File: config.mk
export PLATFORM = ihp-sg13g2
export DESIGN_NAME = state_sequencer
export DESIGN_NICKNAME = d
export VERILOG_FILES = /design/src/rtl/state_sequencer.sv
export SDC_FILE = /design/constraint.sdc
export NUM_CORES = 1
export LEC_CHECK = 0
export ABC_AREA = 1
export BUFFER_PORTS_ARGS = -buffer_cell sg13g2_buf_4
export CAP_MARGIN = 20
export CORE_MARGIN = 24
export CORE_UTILIZATION = 40
export CTS_BUF_LIST = sg13g2_buf_8
export DETAILED_ROUTE_END_ITERATION = 6
export PLACE_DENSITY = 0.64
export REMOVE_ABC_BUFFERS = 1
export SKIP_LAST_GASP = 1
export SLEW_MARGIN = 25
export SYNTH_ARGS = -nofsm -noshare
export SYNTH_HDL_FRONTEND = slang
export SYNTH_SLANG_ARGS = --single-unit
File: constraint.sdc
create_clock -name clock -period 1.5 [get_ports clock]
set_clock_uncertainty 0.15 [all_clocks]
set_input_delay 0.15 -clock clock [delete_from_list [all_inputs] [get_ports clock]]
set_output_delay 0.15 -clock clock [all_outputs]
set_load 0.01 [all_outputs]
File: src/rtl/state_sequencer.sv
//============================================================================
// Module   : state_sequencer
// Purpose  : Instruction stage sequencer. Walks each instruction through
//            FETCH -> WAIT_MEM -> DECODE -> EXECUTE -> [MEMORY] -> WRITEBACK,
//            latches the fetched opcode/operand, counts retired instructions
//            and parks in HALT on the halt opcode (4'hF) until resumed.
// Revision : 1.0 - initial release
//----------------------------------------------------------------------------
// Ports
//   clock                 in   1  sole clock, rising edge
//   state_machine_reset_n in   1  asynchronous active-low reset
//   instr_in              in  16  instruction word, [15:12] opcode, [11:0] operand
//   instr_valid           in   1  instr_in valid (only sampled in WAIT_MEM)
//   stall                 in   1  freezes EXECUTE / MEMORY / WRITEBACK
//   resume                in   1  leaves HALT towards FETCH
//   fetch_req             out  1  one-cycle program memory request
//   state                 out  3  stage code (FETCH=0 .. WRITEBACK=5, HALT=7)
//   opcode                out  4  latched opcode
//   operand               out 12  latched operand
//   halted                out  1  high while in HALT
//   instr_count           out  8  retired instruction count, modulo 256
//   fetch_fault           out  1  sticky fetch timeout (FETCH_TIMEOUT_EN only)
//----------------------------------------------------------------------------
// Build option
//   FETCH_TIMEOUT_EN : when defined, WAIT_MEM gives up after 15 cycles without
//                      instr_valid, sets fetch_fault and enters HALT. When
//                      undefined, WAIT_MEM waits indefinitely and the
//                      fetch_fault port does not exist.
//============================================================================
`default_nettype none

module state_sequencer (
   input  logic        clock,
   input  logic        state_machine_reset_n,
   input  logic [15:0] instr_in,
   input  logic        instr_valid,
   input  logic        stall,
   input  logic        resume,
   output logic        fetch_req,
   output logic [2:0]  state,
   output logic [3:0]  opcode,
   output logic [11:0] operand,
   output logic        halted,
   output logic [7:0]  instr_count
`ifdef FETCH_TIMEOUT_EN
   ,
   output logic        fetch_fault
`endif
);

   typedef enum logic [2:0] {
      ST_FETCH     = 3'd0,
      ST_WAIT_MEM  = 3'd1,
      ST_DECODE    = 3'd2,
      ST_EXECUTE   = 3'd3,
      ST_MEMORY    = 3'd4,
      ST_WRITEBACK = 3'd5,
      ST_HALT      = 3'd7
   } state_t;

   localparam logic [3:0] OP_LOAD  = 4'b0100;
   localparam logic [3:0] OP_STORE = 4'b0101;
   localparam logic [3:0] OP_HALT  = 4'b1111;

   state_t      state_q, state_d;
   logic        fetch_req_q;
   logic        halted_q;
   logic [3:0]  opcode_q;
   logic [11:0] operand_q;
   logic [7:0]  count_q;

`ifdef FETCH_TIMEOUT_EN
   localparam logic [3:0] TMO_LAST = 4'd14;   // 15th idle WAIT_MEM cycle
   logic [3:0]  tmo_q;
   logic        fault_q;
   logic        tmo_hit;

   assign tmo_hit = (state_q == ST_WAIT_MEM) && !instr_valid && (tmo_q == TMO_LAST);
`endif

   // Next-state decode
   always_comb begin
      state_d = state_q;
      case (state_q)
         ST_FETCH:     state_d = ST_WAIT_MEM;
         ST_WAIT_MEM: begin
            if (instr_valid)
               state_d = ST_DECODE;
`ifdef FETCH_TIMEOUT_EN
            else if (tmo_hit)
               state_d = ST_HALT;
`endif
         end
         ST_DECODE:    state_d = (opcode_q == OP_HALT) ? ST_HALT : ST_EXECUTE;
         ST_EXECUTE: begin
            if (!stall)
               state_d = ((opcode_q == OP_LOAD) || (opcode_q == OP_STORE))
                         ? ST_MEMORY : ST_WRITEBACK;
         end
         ST_MEMORY:    if (!stall) state_d = ST_WRITEBACK;
         ST_WRITEBACK: if (!stall) state_d = ST_FETCH;
         ST_HALT:      if (resume) state_d = ST_FETCH;
         default:      state_d = ST_HALT;   // unused code 6 recovers via HALT
      endcase
   end

   always_ff @(posedge clock or negedge state_machine_reset_n) begin
      if (!state_machine_reset_n) begin
         state_q     <= ST_FETCH;
         fetch_req_q <= 1'b0;
         halted_q    <= 1'b0;
         opcode_q    <= 4'd0;
         operand_q   <= 12'd0;
         count_q     <= 8'd0;
`ifdef FETCH_TIMEOUT_EN
         tmo_q       <= 4'd0;
         fault_q     <= 1'b0;
`endif
      end else begin
         state_q     <= state_d;
         // Request goes out on the edge that leaves FETCH, so it is high
         // for exactly the first WAIT_MEM cycle.
         fetch_req_q <= (state_q == ST_FETCH);
         halted_q    <= (state_d == ST_HALT);

         if ((state_q == ST_WAIT_MEM) && instr_valid) begin
            opcode_q  <= instr_in[15:12];
            operand_q <= instr_in[11:0];
         end

         // Retire only when WRITEBACK actually completes (not stalled).
         if ((state_q == ST_WRITEBACK) && !stall)
            count_q <= count_q + 8'd1;

`ifdef FETCH_TIMEOUT_EN
         // Held at zero outside WAIT_MEM, which clears it on entry.
         if (state_q != ST_WAIT_MEM)
            tmo_q <= 4'd0;
         else if (!instr_valid)
            tmo_q <= tmo_q + 4'd1;

         if (tmo_hit)
            fault_q <= 1'b1;
`endif
      end
   end

   assign fetch_req   = fetch_req_q;
   assign state       = state_q;
   assign opcode      = opcode_q;
   assign operand     = operand_q;
   assign halted      = halted_q;
   assign instr_count = count_q;
`ifdef FETCH_TIMEOUT_EN
   assign fetch_fault = fault_q;
`endif

endmodule

`default_nettype wire

# Word level (Yosys, flattened, before mapping)
# Index checks and enable logic that the tools add are counted.
classes:
  n_reduce_logical: 5
  addsub: 1
  eq_ne: 10
  mux: 8
op_table:
  columns: ["cell", "count"]
  rows:
  - ["one-hot mux 3 bit (7 select lines)", 1]
  - ["2-to-1 mux 3 bit", 6]
  - ["== test 3 bit, second input constant", 4]
  - ["adder 8 x 1 -> 8 bit, second input constant", 1]
  - ["== test 4 x 3 -> 1 bit, second input constant", 2]
  - ["== test 3 x 2 -> 1 bit, second input constant", 2]
  - ["== test 4 bit, second input constant", 1]
  - ["== test 3 x 1 -> 1 bit, second input constant", 1]
  - ["logical NOT 3 bit", 1]
  - ["logical AND 1 bit", 2]
  - ["logical NOT 1 bit", 1]
  - ["logical OR 1 bit", 1]
  - ["2-to-1 mux 1 bit", 1]
word_totals:
  word_cells: 30
  in_bits: 21
  output_inout_bits: 29
  ff_bits: 29

# Longest topological paths before layout
# Gate-level depths: netlist (run 1).
depth:
  word_depth: 6
  ltp_mapped: 7
  depth_no_buf: 7

# Worst setup path before layout (run 1)
# No wires, ideal clock.
synth_path:
  path_type: "register to register"
  from: "register state_q[0] (netlist: state[0])"
  to: "register count_q[7] (netlist: instr_count[7])"
  setup_time_ns: 0.122
  required_time_ns: 1.228
  path_slack_ns: 0.403
  stages_incl_launch_ff: 6
  arrival_ns: 0.825
  path_buffers: 0
  period_less_slack_ns: 1.097
  cell_sequence: "dfrbpq_1 > nand2_2 > nor3_2 > nand3_1 > nor3_1 > nor2_1"
synth_between:
  elab_chain_cells: 2
synth_lines:
  columns: ["item", "line", "rtl"]
  rows:
  - ["start: declaration", "65", "state_t state_q, state_d;"]
  - ["start signal: assignment", "120", "state_q <= state_d;"]
  - ["== test 3 bit", "132", "if ((state_q == ST_WRITEBACK) && !stall)"]
  - ["logical AND 1 bit", "132", null]
  - ["end signal: assignment", "133", "count_q <= count_q + 8'd1;"]
  - ["end: declaration", "70", "logic [7:0] count_q;"]
# Every way passes these cells.
# A chain may end at the register's enable or synchronous reset.

# Final worst setup path (run 1)
layout_path:
  from: "register state_q[0] (netlist: state[0])"
  to: "register halted_q (netlist: halted)"
layout_between:
  elab_chain_cells: 3
  elab_cells_between_ends: 14
layout_lines:
  columns: ["item", "line", "rtl"]
  rows:
  - ["== test 3 bit, or another cell as far along", "84", "case (state_q)"]
  - ["one-hot mux 3 bit (7 select lines) (*)", "84", null]
  - ["net state_d[1]", "65", null]
  - ["== test 3 bit (*)", "124", "halted_q <= (state_d == ST_HALT);"]
  - ["end signal: assignment", "124", null]
  - ["end: declaration", "67", "logic halted_q;"]
# Mark *: on every way through the listed nets, which the timed path passes. The rest lies on a longest branch.

==> results of run 1 <==
[registers in the layout (all words and copies together), names as in the netlist]
| register | flops |
|---|---|
| operand | 12 |
| instr_count | 8 |
| opcode | 4 |
| state | 3 |
| fetch_req | 1 |
| halted | 1 |
[cells in the mapped netlist, drive strengths merged]
cell	n	area, um^2
nand3b	1	12.70
a221oi	1	14.52
inv	10	54.43
dfrbpq	29	1421
and2	1	9.072
o21ai	2	18.14
buf	2	18.14
xnor2	2	29.03
a21oi	7	63.50
nor2	8	58.06
mux2	14	254.0
nor3	6	68.95
nor2b	7	63.50
nand2b	1	9.072
nand2	10	76.20
nand3	6	54.43
xor2	2	29.03
[where the power goes]
group | switching, mW | internal, mW
clock network | 0.214 | 0.444
logic | 0.326 | 0.531
registers | 0.158 | 1.49
total | 0.698 | 2.46
[final timing paths]
check,startpoint,endpoint
max in group asynchronous,state_machine_reset_n,instr_count[2]$_DFFE_PN0P_
min in group asynchronous,state_machine_reset_n,state[1]$_DFF_PN0_
min,instr_in[13],opcode[1]$_DFFE_PN0P_
max,state[0]$_DFF_PN0_,halted$_DFF_PN0_
min reg2reg,instr_count[3]$_DFFE_PN0P_,instr_count[3]$_DFFE_PN0P_
max reg2reg,state[0]$_DFF_PN0_,halted$_DFF_PN0_
[worst register-to-register path: cells and delay by family (launching register included)]
family                 cells  stage delay [ns]
buffers and inverters      1             0.20
and+or+nand+nor            4             0.45
DFF                        1             0.24
[cell families after synthesis]
family          share of synthesized area (%)
compound gates                          4.267
xor+xnor                                2.576
buf+inv                                 3.221
flops                                   63.04
mux                                     11.27
simple gates                            15.62
[per-stage QoR]
stage / util (%) / setup slack [ns]
finish: 59.99 / 0.3353
global route: 59.99 / 0.2302
detailed placement: 55.74 / 0.3399
CTS: 59.99 / 0.3296
global placement: 55.74 / 0.3973
floorplan: - / 0.2386
[per-layer routing]
| metal | vias to the layer above | GRT usage (%) |
|---|---|---|
| Metal1 | 515 | - |
| Metal2 | 396 | 9.958 |
| Metal3 | 11 | 7.442 |
| Metal4 | 0 | 0 |
| Metal5 | - | 0 |
[final cells by class]
| type | instances | area share (%) |
|---|---|---|
| clock buffer | 9 | 6.580 |
| timing repair buffer | 56 | 23.62 |
| multi-input combinational | 68 | 23.57 |
| clock inverter | 3 | 0.5062 |
| inverter | 10 | 1.687 |
| sequential | 29 | 44.04 |
==> qor.yml, run 1 <==
run_status:
  status: "completed"
grt:
  grt_pass1_wl_mm: 6.847
  grt_max_degree: 9
  antenna_found_initial: 0
  grt_use_total_pct: 4.284
  grt_overflow: 0
  grt_pass1_vias: 1003
place:
  io_buffers: 49
  postPlaceCellArea_um2: 2997
  gp_congestion: 0.5171
  placedCellCount: 163
  dp_hpwl_mm: 3.745
critical_path:
  end_kind: "flip-flop"
  slowest_stage: "dfrbpq_1"
  cp_top_family: "simple AND/OR/NAND/NOR gates"
  crit_fanout: 7
  r2r_slack_ns: 0.34
  cp.required_ns: 1.39
  cp-start-kind: "flip-flop"
  cp_num_cells: 5
  path_class: "flip-flop to flip-flop"
  rr_worst_depth: 5
  path_buf_inv: 1
  worstPathCellList: "nand2_1 -> nand2b_1 -> buf_1 -> nand3b_1 -> nor2b_1"
  slowest_delay_ns: 0.24
  crit_arrival_ns: 1.06
drt:
  drc: 0
  wl_metal2_mm: 2.219
  routed-wl-metal3_mm: 2.146
  wire_per_inst_um: 25.41
  drtIter0Drc: 44
  route.top_layer_used: "Metal4"
  via_per_inst: 5.269
  metal4WireLength_um: 81
  drt-pass1-iter-count: 4
  vias: 922
  final_antenna_net_count: 0
  wirelength_mm: 4.447
cts:
  cts_setup_buffers: 0
  clk_latency_ns: 0.16
  clk_pin_slew_worst_paths_ns: 0.02
  cts_htree_levels: 3
  cts_resized: 0
  cts_tree: "done"
  clock_path_buffers: 2
  root_buffer: "buf_8"
  ctsHoldBuffers: 0
  cts_sinks: 29
  cts_buffers: 9
worst_hold_path:
  min_path_type: "primary input to flip-flop"
  whs_path_depth: 3
job:
  max_cap_viol_count: 0
synthesis:
  synthCells: 109
  netlist_area_um2: 2253
  synth.avg_cell_area_um2: 20.67
  ys_warn_count: 1
  yosysSeqAreaShare_pct: 63.04
  synth-seq-cells: 29
  synth_cell_type_count: 19
cells_and_area:
  final_cell_mix: "49 x buf_4, 29 x dfrbpq_1, 14 x mux2_1"
  final_cell_count_no_fill: 175
  diodes: 0
  layout_commonest_cell: "buf_4"
  area_growth_pct: 43.16
  drive_gt1_share_pct: 34.86
  fillers: 284
  final_cell_area_um2: 3226
  seq_area_um2: 1421
  multi_input_area_um2: 760.2
  nNetsFinal: 195
sta:
  hold_ws_ns: 0.01238
  finalSetupViolCount: 0
  maxSlewViolCount: 0
  clock.fmax_mhz: 858.6
  rsz0062_at_grt: "no"
  drv_fanout: 0
  setup_tns_ns: 0
  finalCriticalPeriod_ns: 1.165
  post-route-period-util_pct: 77.65
  worst-slew-pin-transition_ns: 0.2388
  hold_violations: 0
  relSlewSlack_pct: 90.48
pwr:
  power_mw: 3.159
  power_density_nw_per_um2: 979.1
  power.leakage_nw: 160.7
  max-vdd-ir-drop_v: 0.005230
die:
  die_h_um: 123.1
  nWellTaps: 0
  core-area_um2: 5378
  ios: 50
  die-area_um2: 15140
  start_util_pct: 41.90
  rows: 19
  die_w_um: 123.1
Note: power is estimated with default switching activity, not from simulation.
==> run 2, diff against run 1 <==
--- a/config.mk
+++ b/config.mk
@@ -5,7 +5,7 @@
 export SDC_FILE = /design/constraint.sdc
 export NUM_CORES = 1
 export LEC_CHECK = 0
-export ABC_AREA = 1
+export ABC_AREA = 0
 export BUFFER_PORTS_ARGS = -buffer_cell sg13g2_buf_4
 export CAP_MARGIN = 20
 export CORE_MARGIN = 24
==> constraint.sdc (replaced) <==
create_clock -name clock -period 1.1 [get_ports clock]
set_clock_uncertainty 0.15 [all_clocks]
set_input_delay 0.11 -clock clock [delete_from_list [all_inputs] [get_ports clock]]
set_output_delay 0.11 -clock clock [all_outputs]
set_load 0.01 [all_outputs]
==> qor.yml, run 2 <==
run_status:
  status: "complete, but fails checks"
  failed_checks: "setup timing"
critical_path:
  crit_fanout: 5
  end_kind: "flip-flop"
  crit_arrival_ns: 0.99
  r2r-start: "state[1]$_DFF_PN0_"
  worstPathCellList: "or2_2 -> nor4_2 -> buf_2 -> nand2_2 -> xnor2_1"
  path_class: "flip-flop to flip-flop"
  cp-start-kind: "flip-flop"
  crit_path_start: "state[1]$_DFF_PN0_"
  slowest_delay_ns: 0.19
  cp.required_ns: 0.99
  path_buf_inv: 1
  cp_top_family: "simple AND/OR/NAND/NOR gates"
  slowest_stage: "dfrbpq_2"
sta:
  setup_tns_ns: -0.001118
  rsz0062_at_grt: "yes"
  maxSlewViolCount: 0
  finalSetupViolCount: 1
  hold_ws_ns: 0.08866
  post-route-period-util_pct: 100.1
  fin_ws_ns: -0.001118
  drv_fanout: 0
  hold_violations: 0
  relSlewSlack_pct: 92.10
  finalCriticalPeriod_ns: 1.101
  worst-slew-pin-transition_ns: 0.1980
  clock.fmax_mhz: 908.2
grt:
  grt_pass1_vias: 1089
  grt_pass1_wl_mm: 7.545
  grt_use_total_pct: 4.602
  grt_overflow: 0
  grt_max_degree: 9
  antenna_found_initial: 0
cts:
  clk_latency_ns: 0.16
  root_buffer: "buf_8"
  cts_htree_levels: 3
  cts_buffers: 9
  clock_path_buffers: 2
  clk_pin_slew_worst_paths_ns: 0.02
  cts_sinks: 29
  cts_tree: "done"
die:
  start_util_pct: 42.04
  ios: 50
  nWellTaps: 0
  die_h_um: 123.4
  core-area_um2: 5412
  rows: 19
  die_w_um: 123.4
  die-area_um2: 15230
place:
  dp_slack_ns: -0.01075
  dp_hpwl_mm: 3.761
  gp_congestion: 0.5314
  io_buffers: 49
pwr:
  power.leakage_nw: 147.3
  power_mw: 4.694
  power_density_nw_per_um2: 1286
  max-vdd-ir-drop_v: 0.01363
worst_hold_path:
  min_path_type: "primary input to flip-flop"
  hold_start: "resume"
drt:
  wirelength_mm: 4.787
  final_antenna_net_count: 0
  via_per_inst: 5.056
  wire_per_inst_um: 24.42
  drc: 0
  drtIter0Drc: 76
  vias: 991
  drt-pass1-iter-count: 4
synthesis:
  ys_warn_count: 1
  yosysMostFrequentCell: "dfrbpq_1"
  synthCells: 98
  synth_area_leaders: "dfrbpq_1 62%, mux2_1 13%, xnor2_1 3.8%"
  synth-seq-cells: 29
  yosysSeqAreaShare_pct: 62.44
  synth_cell_type_count: 26
  synth_top_area_cell: "dfrbpq_1"
  yosysTopAreaCellShare_pct: 62.44
  netlist_area_um2: 2275
  synth_flop_cell: "dfrbpq_1"
  synthTopCellsByCount: "29 x dfrbpq_1, 16 x mux2_1, 7 x nand3_1, 6 x xnor2_1"
  synth.avg_cell_area_um2: 23.22
cells_and_area:
  largest_reg_flops: 12
  layout_commonest_cell: "buf_4"
  drive_gt1_share_pct: 35.20
  diodes: 0
  nNetsFinal: 216
  final_cell_mix: "49 x buf_4, 28 x dfrbpq_1, 19 x buf_1"
  area_growth_pct: 60.45
  fillers: 246
job:
  max_cap_viol_count: 0
-- run 2: changes by cell type in the layout (fill, tap and decap cells not counted), moves of 6 or more --
cell / change
buf_1: +12
dlygate4sd3_1: +17
inv_1: -6
nand2_1: -6
nor2_1: -6
nor2b_1: -6
-- run 2: what timing repair did --
action                                  in CTS  in global routing
pin swaps                                    1                  4
resized for setup                            0                  6
endpoints found under the hold margin       18                  0
setup buffers                                0                  5
endpoints found under the setup margin       2                 17
hold buffers                                17                  0
-- run 2: layout make-up --
class,count,area (um^2),area share [%]
Clock inverter,3,16.33,0.4473
Multi-Input combinational cell,60,767.5,21.02
Sequential cell,29,1422,38.97
Timing Repair Buffer,91,1210,33.15
Inverter,4,21.77,0.5964
Clock buffer,9,212.3,5.815
-- run 2: cells by family after synthesis --
| family | count (synthesis) | synth area share [%] |
|---|---|---|
| buffers and inverters | 9 | 3.987 |
| flip-flops | 29 | 62.44 |
| AO/OA/AOI/OAI | 7 | 3.029 |
| XOR/XNOR | 8 | 5.104 |
| AND/OR/NAND/NOR | 29 | 12.68 |
| multiplexers | 16 | 12.76 |
-- run 2: final timing paths --
path                                               to  slack (ns)  depth (start not counted)
min                                state[0]$_DFF_PN0_        0.09                          4
max reg2reg                instr_count[5]$_DFFE_PN0P_      -0.001                          5
min reg2reg                instr_count[7]$_DFFE_PN0P_        0.14                          1
max in group asynchronous       opcode[2]$_DFFE_PN0P_        0.17                          3
min in group asynchronous      operand[3]$_DFFE_PN0P_        0.37                          2
max                        instr_count[5]$_DFFE_PN0P_      -0.001                          5
-- run 2: routing by layer --
metal | vias to the layer above | GRT usage (%) | wire length [um]
Metal1 | 561 | - | -
Metal2 | 418 | 11.40 | 2619
Metal3 | 12 | 7.461 | 2140
Metal4 | 0 | 0 | 26
Metal5 | - | 0 | 0
-- run 2: stage by stage --
step           utilization (%)  instance area, um^2  instances
2_1_floorplan                -                 2206         93
3_3_place_gp             57.19                 3095        162
3_5_place_dp             57.19                 3095        162
4_1_cts                  66.54                 3602        191
5_1_grt                  67.45                 3651        196
6_report                 67.45                 3651        196
-- run 2: tightest hold or removal path: stages --
cell and delay, ns:
buf_4 0.07, a21oi_1 0.06, nand2_1 0.04, nand3_1 0.07
-- run 2: report_power, final --
group          internal, mW  switching, mW
Sequential             2.08          0.195
Combinational         0.941          0.576
Clock                 0.606          0.297
Total                  3.63           1.07
==> run 3, diff against run 2 <==
--- a/config.mk
+++ b/config.mk
@@ -8,6 +8,7 @@
 export ABC_AREA = 0
 export BUFFER_PORTS_ARGS = -buffer_cell sg13g2_buf_4
 export CAP_MARGIN = 20
+export CORE_ASPECT_RATIO = 0.8
 export CORE_MARGIN = 24
 export CORE_UTILIZATION = 40
 export CTS_BUF_LIST = sg13g2_buf_8
==> constraint.sdc (replaced) <==
create_clock -name clock -period 1.02 [get_ports clock]
set_clock_uncertainty 0.15 [all_clocks]
set_input_delay 0.102 -clock clock [delete_from_list [all_inputs] [get_ports clock]]
set_output_delay 0.102 -clock clock [all_outputs]
set_load 0.01 [all_outputs]
==> qor.yml, run 3 (synthesis gave the netlist of run 2 again) <==
sta:
  worst-slew-pin-transition_ns: 0.2109
  fin_ws_ns: -0.04274
  hold_ws_ns: 0.07704
  post-route-period-util_pct: 104.2
  finalCriticalPeriod_ns: 1.063
  rsz0062_at_grt: "yes"
  finalSetupViolCount: 3
  clock.fmax_mhz: 941.0
  drv_fanout: 0
  hold_violations: 0
  relSlewSlack_pct: 91.59
  maxSlewViolCount: 0
grt:
  grt_pass1_vias: 1175
  grt_max_degree: 9
  grt_overflow: 0
  antenna_found_initial: 0
  grt_use_total_pct: 5.115
  grt_pass1_wl_mm: 8.496
die:
  core-area_um2: 5398
  die-area_um2: 15280
  start_util_pct: 42.15
  die_w_um: 132.3
  ios: 50
  die_h_um: 115.5
  rows: 17
  nWellTaps: 0
cells_and_area:
  diodes: 0
  area_growth_pct: 64.35
  largest_reg_flops: 12
  fillers: 236
  final_cell_count_no_fill: 201
  post-route-util_pct: 69.28
  layout_commonest_cell: "buf_4"
  drive_gt1_share_pct: 37.81
  nNetsFinal: 221
  final_cell_mix: "50 x buf_4, 27 x dfrbpq_1, 19 x buf_1"
drt:
  wire_per_inst_um: 27.02
  metal4WireLength_um: 181
  vias: 1075
  wirelength_mm: 5.431
  drc: 0
  route.top_layer_used: "Metal4"
  routed-wl-metal3_mm: 1.788
  drt-pass1-iter-count: 4
  wl_metal2_mm: 3.461
  final_antenna_net_count: 0
  via_per_inst: 5.348
  drtIter0Drc: 115
cts:
  clock_path_buffers: 2
  cts_buffers: 9
  root_buffer: "buf_8"
  cts_sinks: 29
  clk_pin_slew_worst_paths_ns: 0.02
  cts_tree: "done"
  clk_latency_ns: 0.16
  cts_htree_levels: 3
critical_path:
  cp-start-kind: "flip-flop"
  crit_arrival_ns: 0.96
  crit_fanout: 3
  cp.required_ns: 0.91
  end_kind: "flip-flop"
  path_class: "flip-flop to flip-flop"
pwr:
  power_density_nw_per_um2: 1403
  max-vdd-ir-drop_v: 0.009614
  power.leakage_nw: 142.0
place:
  gp_congestion: 0.5301
  dp_hpwl_mm: 4.027
  dp_slack_ns: -0.05782
  io_buffers: 49
  placedCellCount: 168
run_status:
  status: "complete, but fails checks"
  failed_checks: "setup timing"
job:
  max_cap_viol_count: 0
worst_hold_path:
  min_path_type: "primary input to flip-flop"
[run 3: changes by cell type in the layout (fill, tap and decap cells not counted)]
cell and change:
buf_4 +1, dfrbpq_2 +1, buf_2 +2, dfrbpq_1 -1
buf_8 +2, nor3_1 -1, nor3_2 +1
[run 3: through the flow]
stage / cell area (um^2) / total power [mW] / setup TNS [ns]
finish: 3739 / 5.246 / -0.06872
global route: 3739 / 5.515 / -0.9104
floorplan: 2206 / 3.104 / -9.583
detailed placement: 3110 / 4.078 / -0.3289
CTS: 3649 / 5.164 / -0.02501
global placement: 3110 / 4.032 / -0.3442
[run 3: repair_timing]
item                                    CTS  global route
setup buffers                             1             3
endpoints found under the hold margin    20             0
pin swaps                                 2             6
gates resized for setup                   8            11
hold buffers                             17             0
endpoints found under the setup margin   25            28
[run 3: worst max-delay path: stages, from the launching register on]
cell	delay, ns
dfrbpq_1	0.17
or2_2	0.14
nor4_2	0.18
buf_1	0.11
nand3_1	0.09
xnor2_1	0.10
[run 3: report_power, final]
group	switching, mW	internal, mW	total, mW
registers	0.202	2.25	2.45
clock network	0.333	0.654	0.987
logic	0.703	1.11	1.81
[run 3: worst paths after layout]
path                                             from                    endpoint  slack (ns)  depth (start not counted)
max reg2reg                        state[1]$_DFF_PN0_  instr_count[6]$_DFFE_PN0P_       -0.04                          5
max in group asynchronous       state_machine_reset_n      operand[0]$_DFFE_PN0P_        0.07                          3
min                                            resume          state[0]$_DFF_PN0_        0.08                          4
max                                state[1]$_DFF_PN0_  instr_count[6]$_DFFE_PN0P_       -0.04                          5
min in group asynchronous       state_machine_reset_n            halted$_DFF_PN0_        0.38                          2
min reg2reg                instr_count[7]$_DFFE_PN0P_  instr_count[7]$_DFFE_PN0P_        0.13                          1
[run 3: layout make-up]
type                    count  area (um^2)  area share [%]
clock buffers               9        212.3           5.677
multi-input cells          60        774.7           20.72
flip-flops and latches     29         1424           38.09
clock inverters             3        16.33          0.4367
inverters                   4        21.77          0.5822
repair buffers             96         1290           34.50
[run 3: metal layers]
layer	vias to the layer above	global-route usage, %
Metal5	-	0
Metal3	33	6.302
Metal2	470	14.97
Metal4	0	0.1765
Metal1	572	-
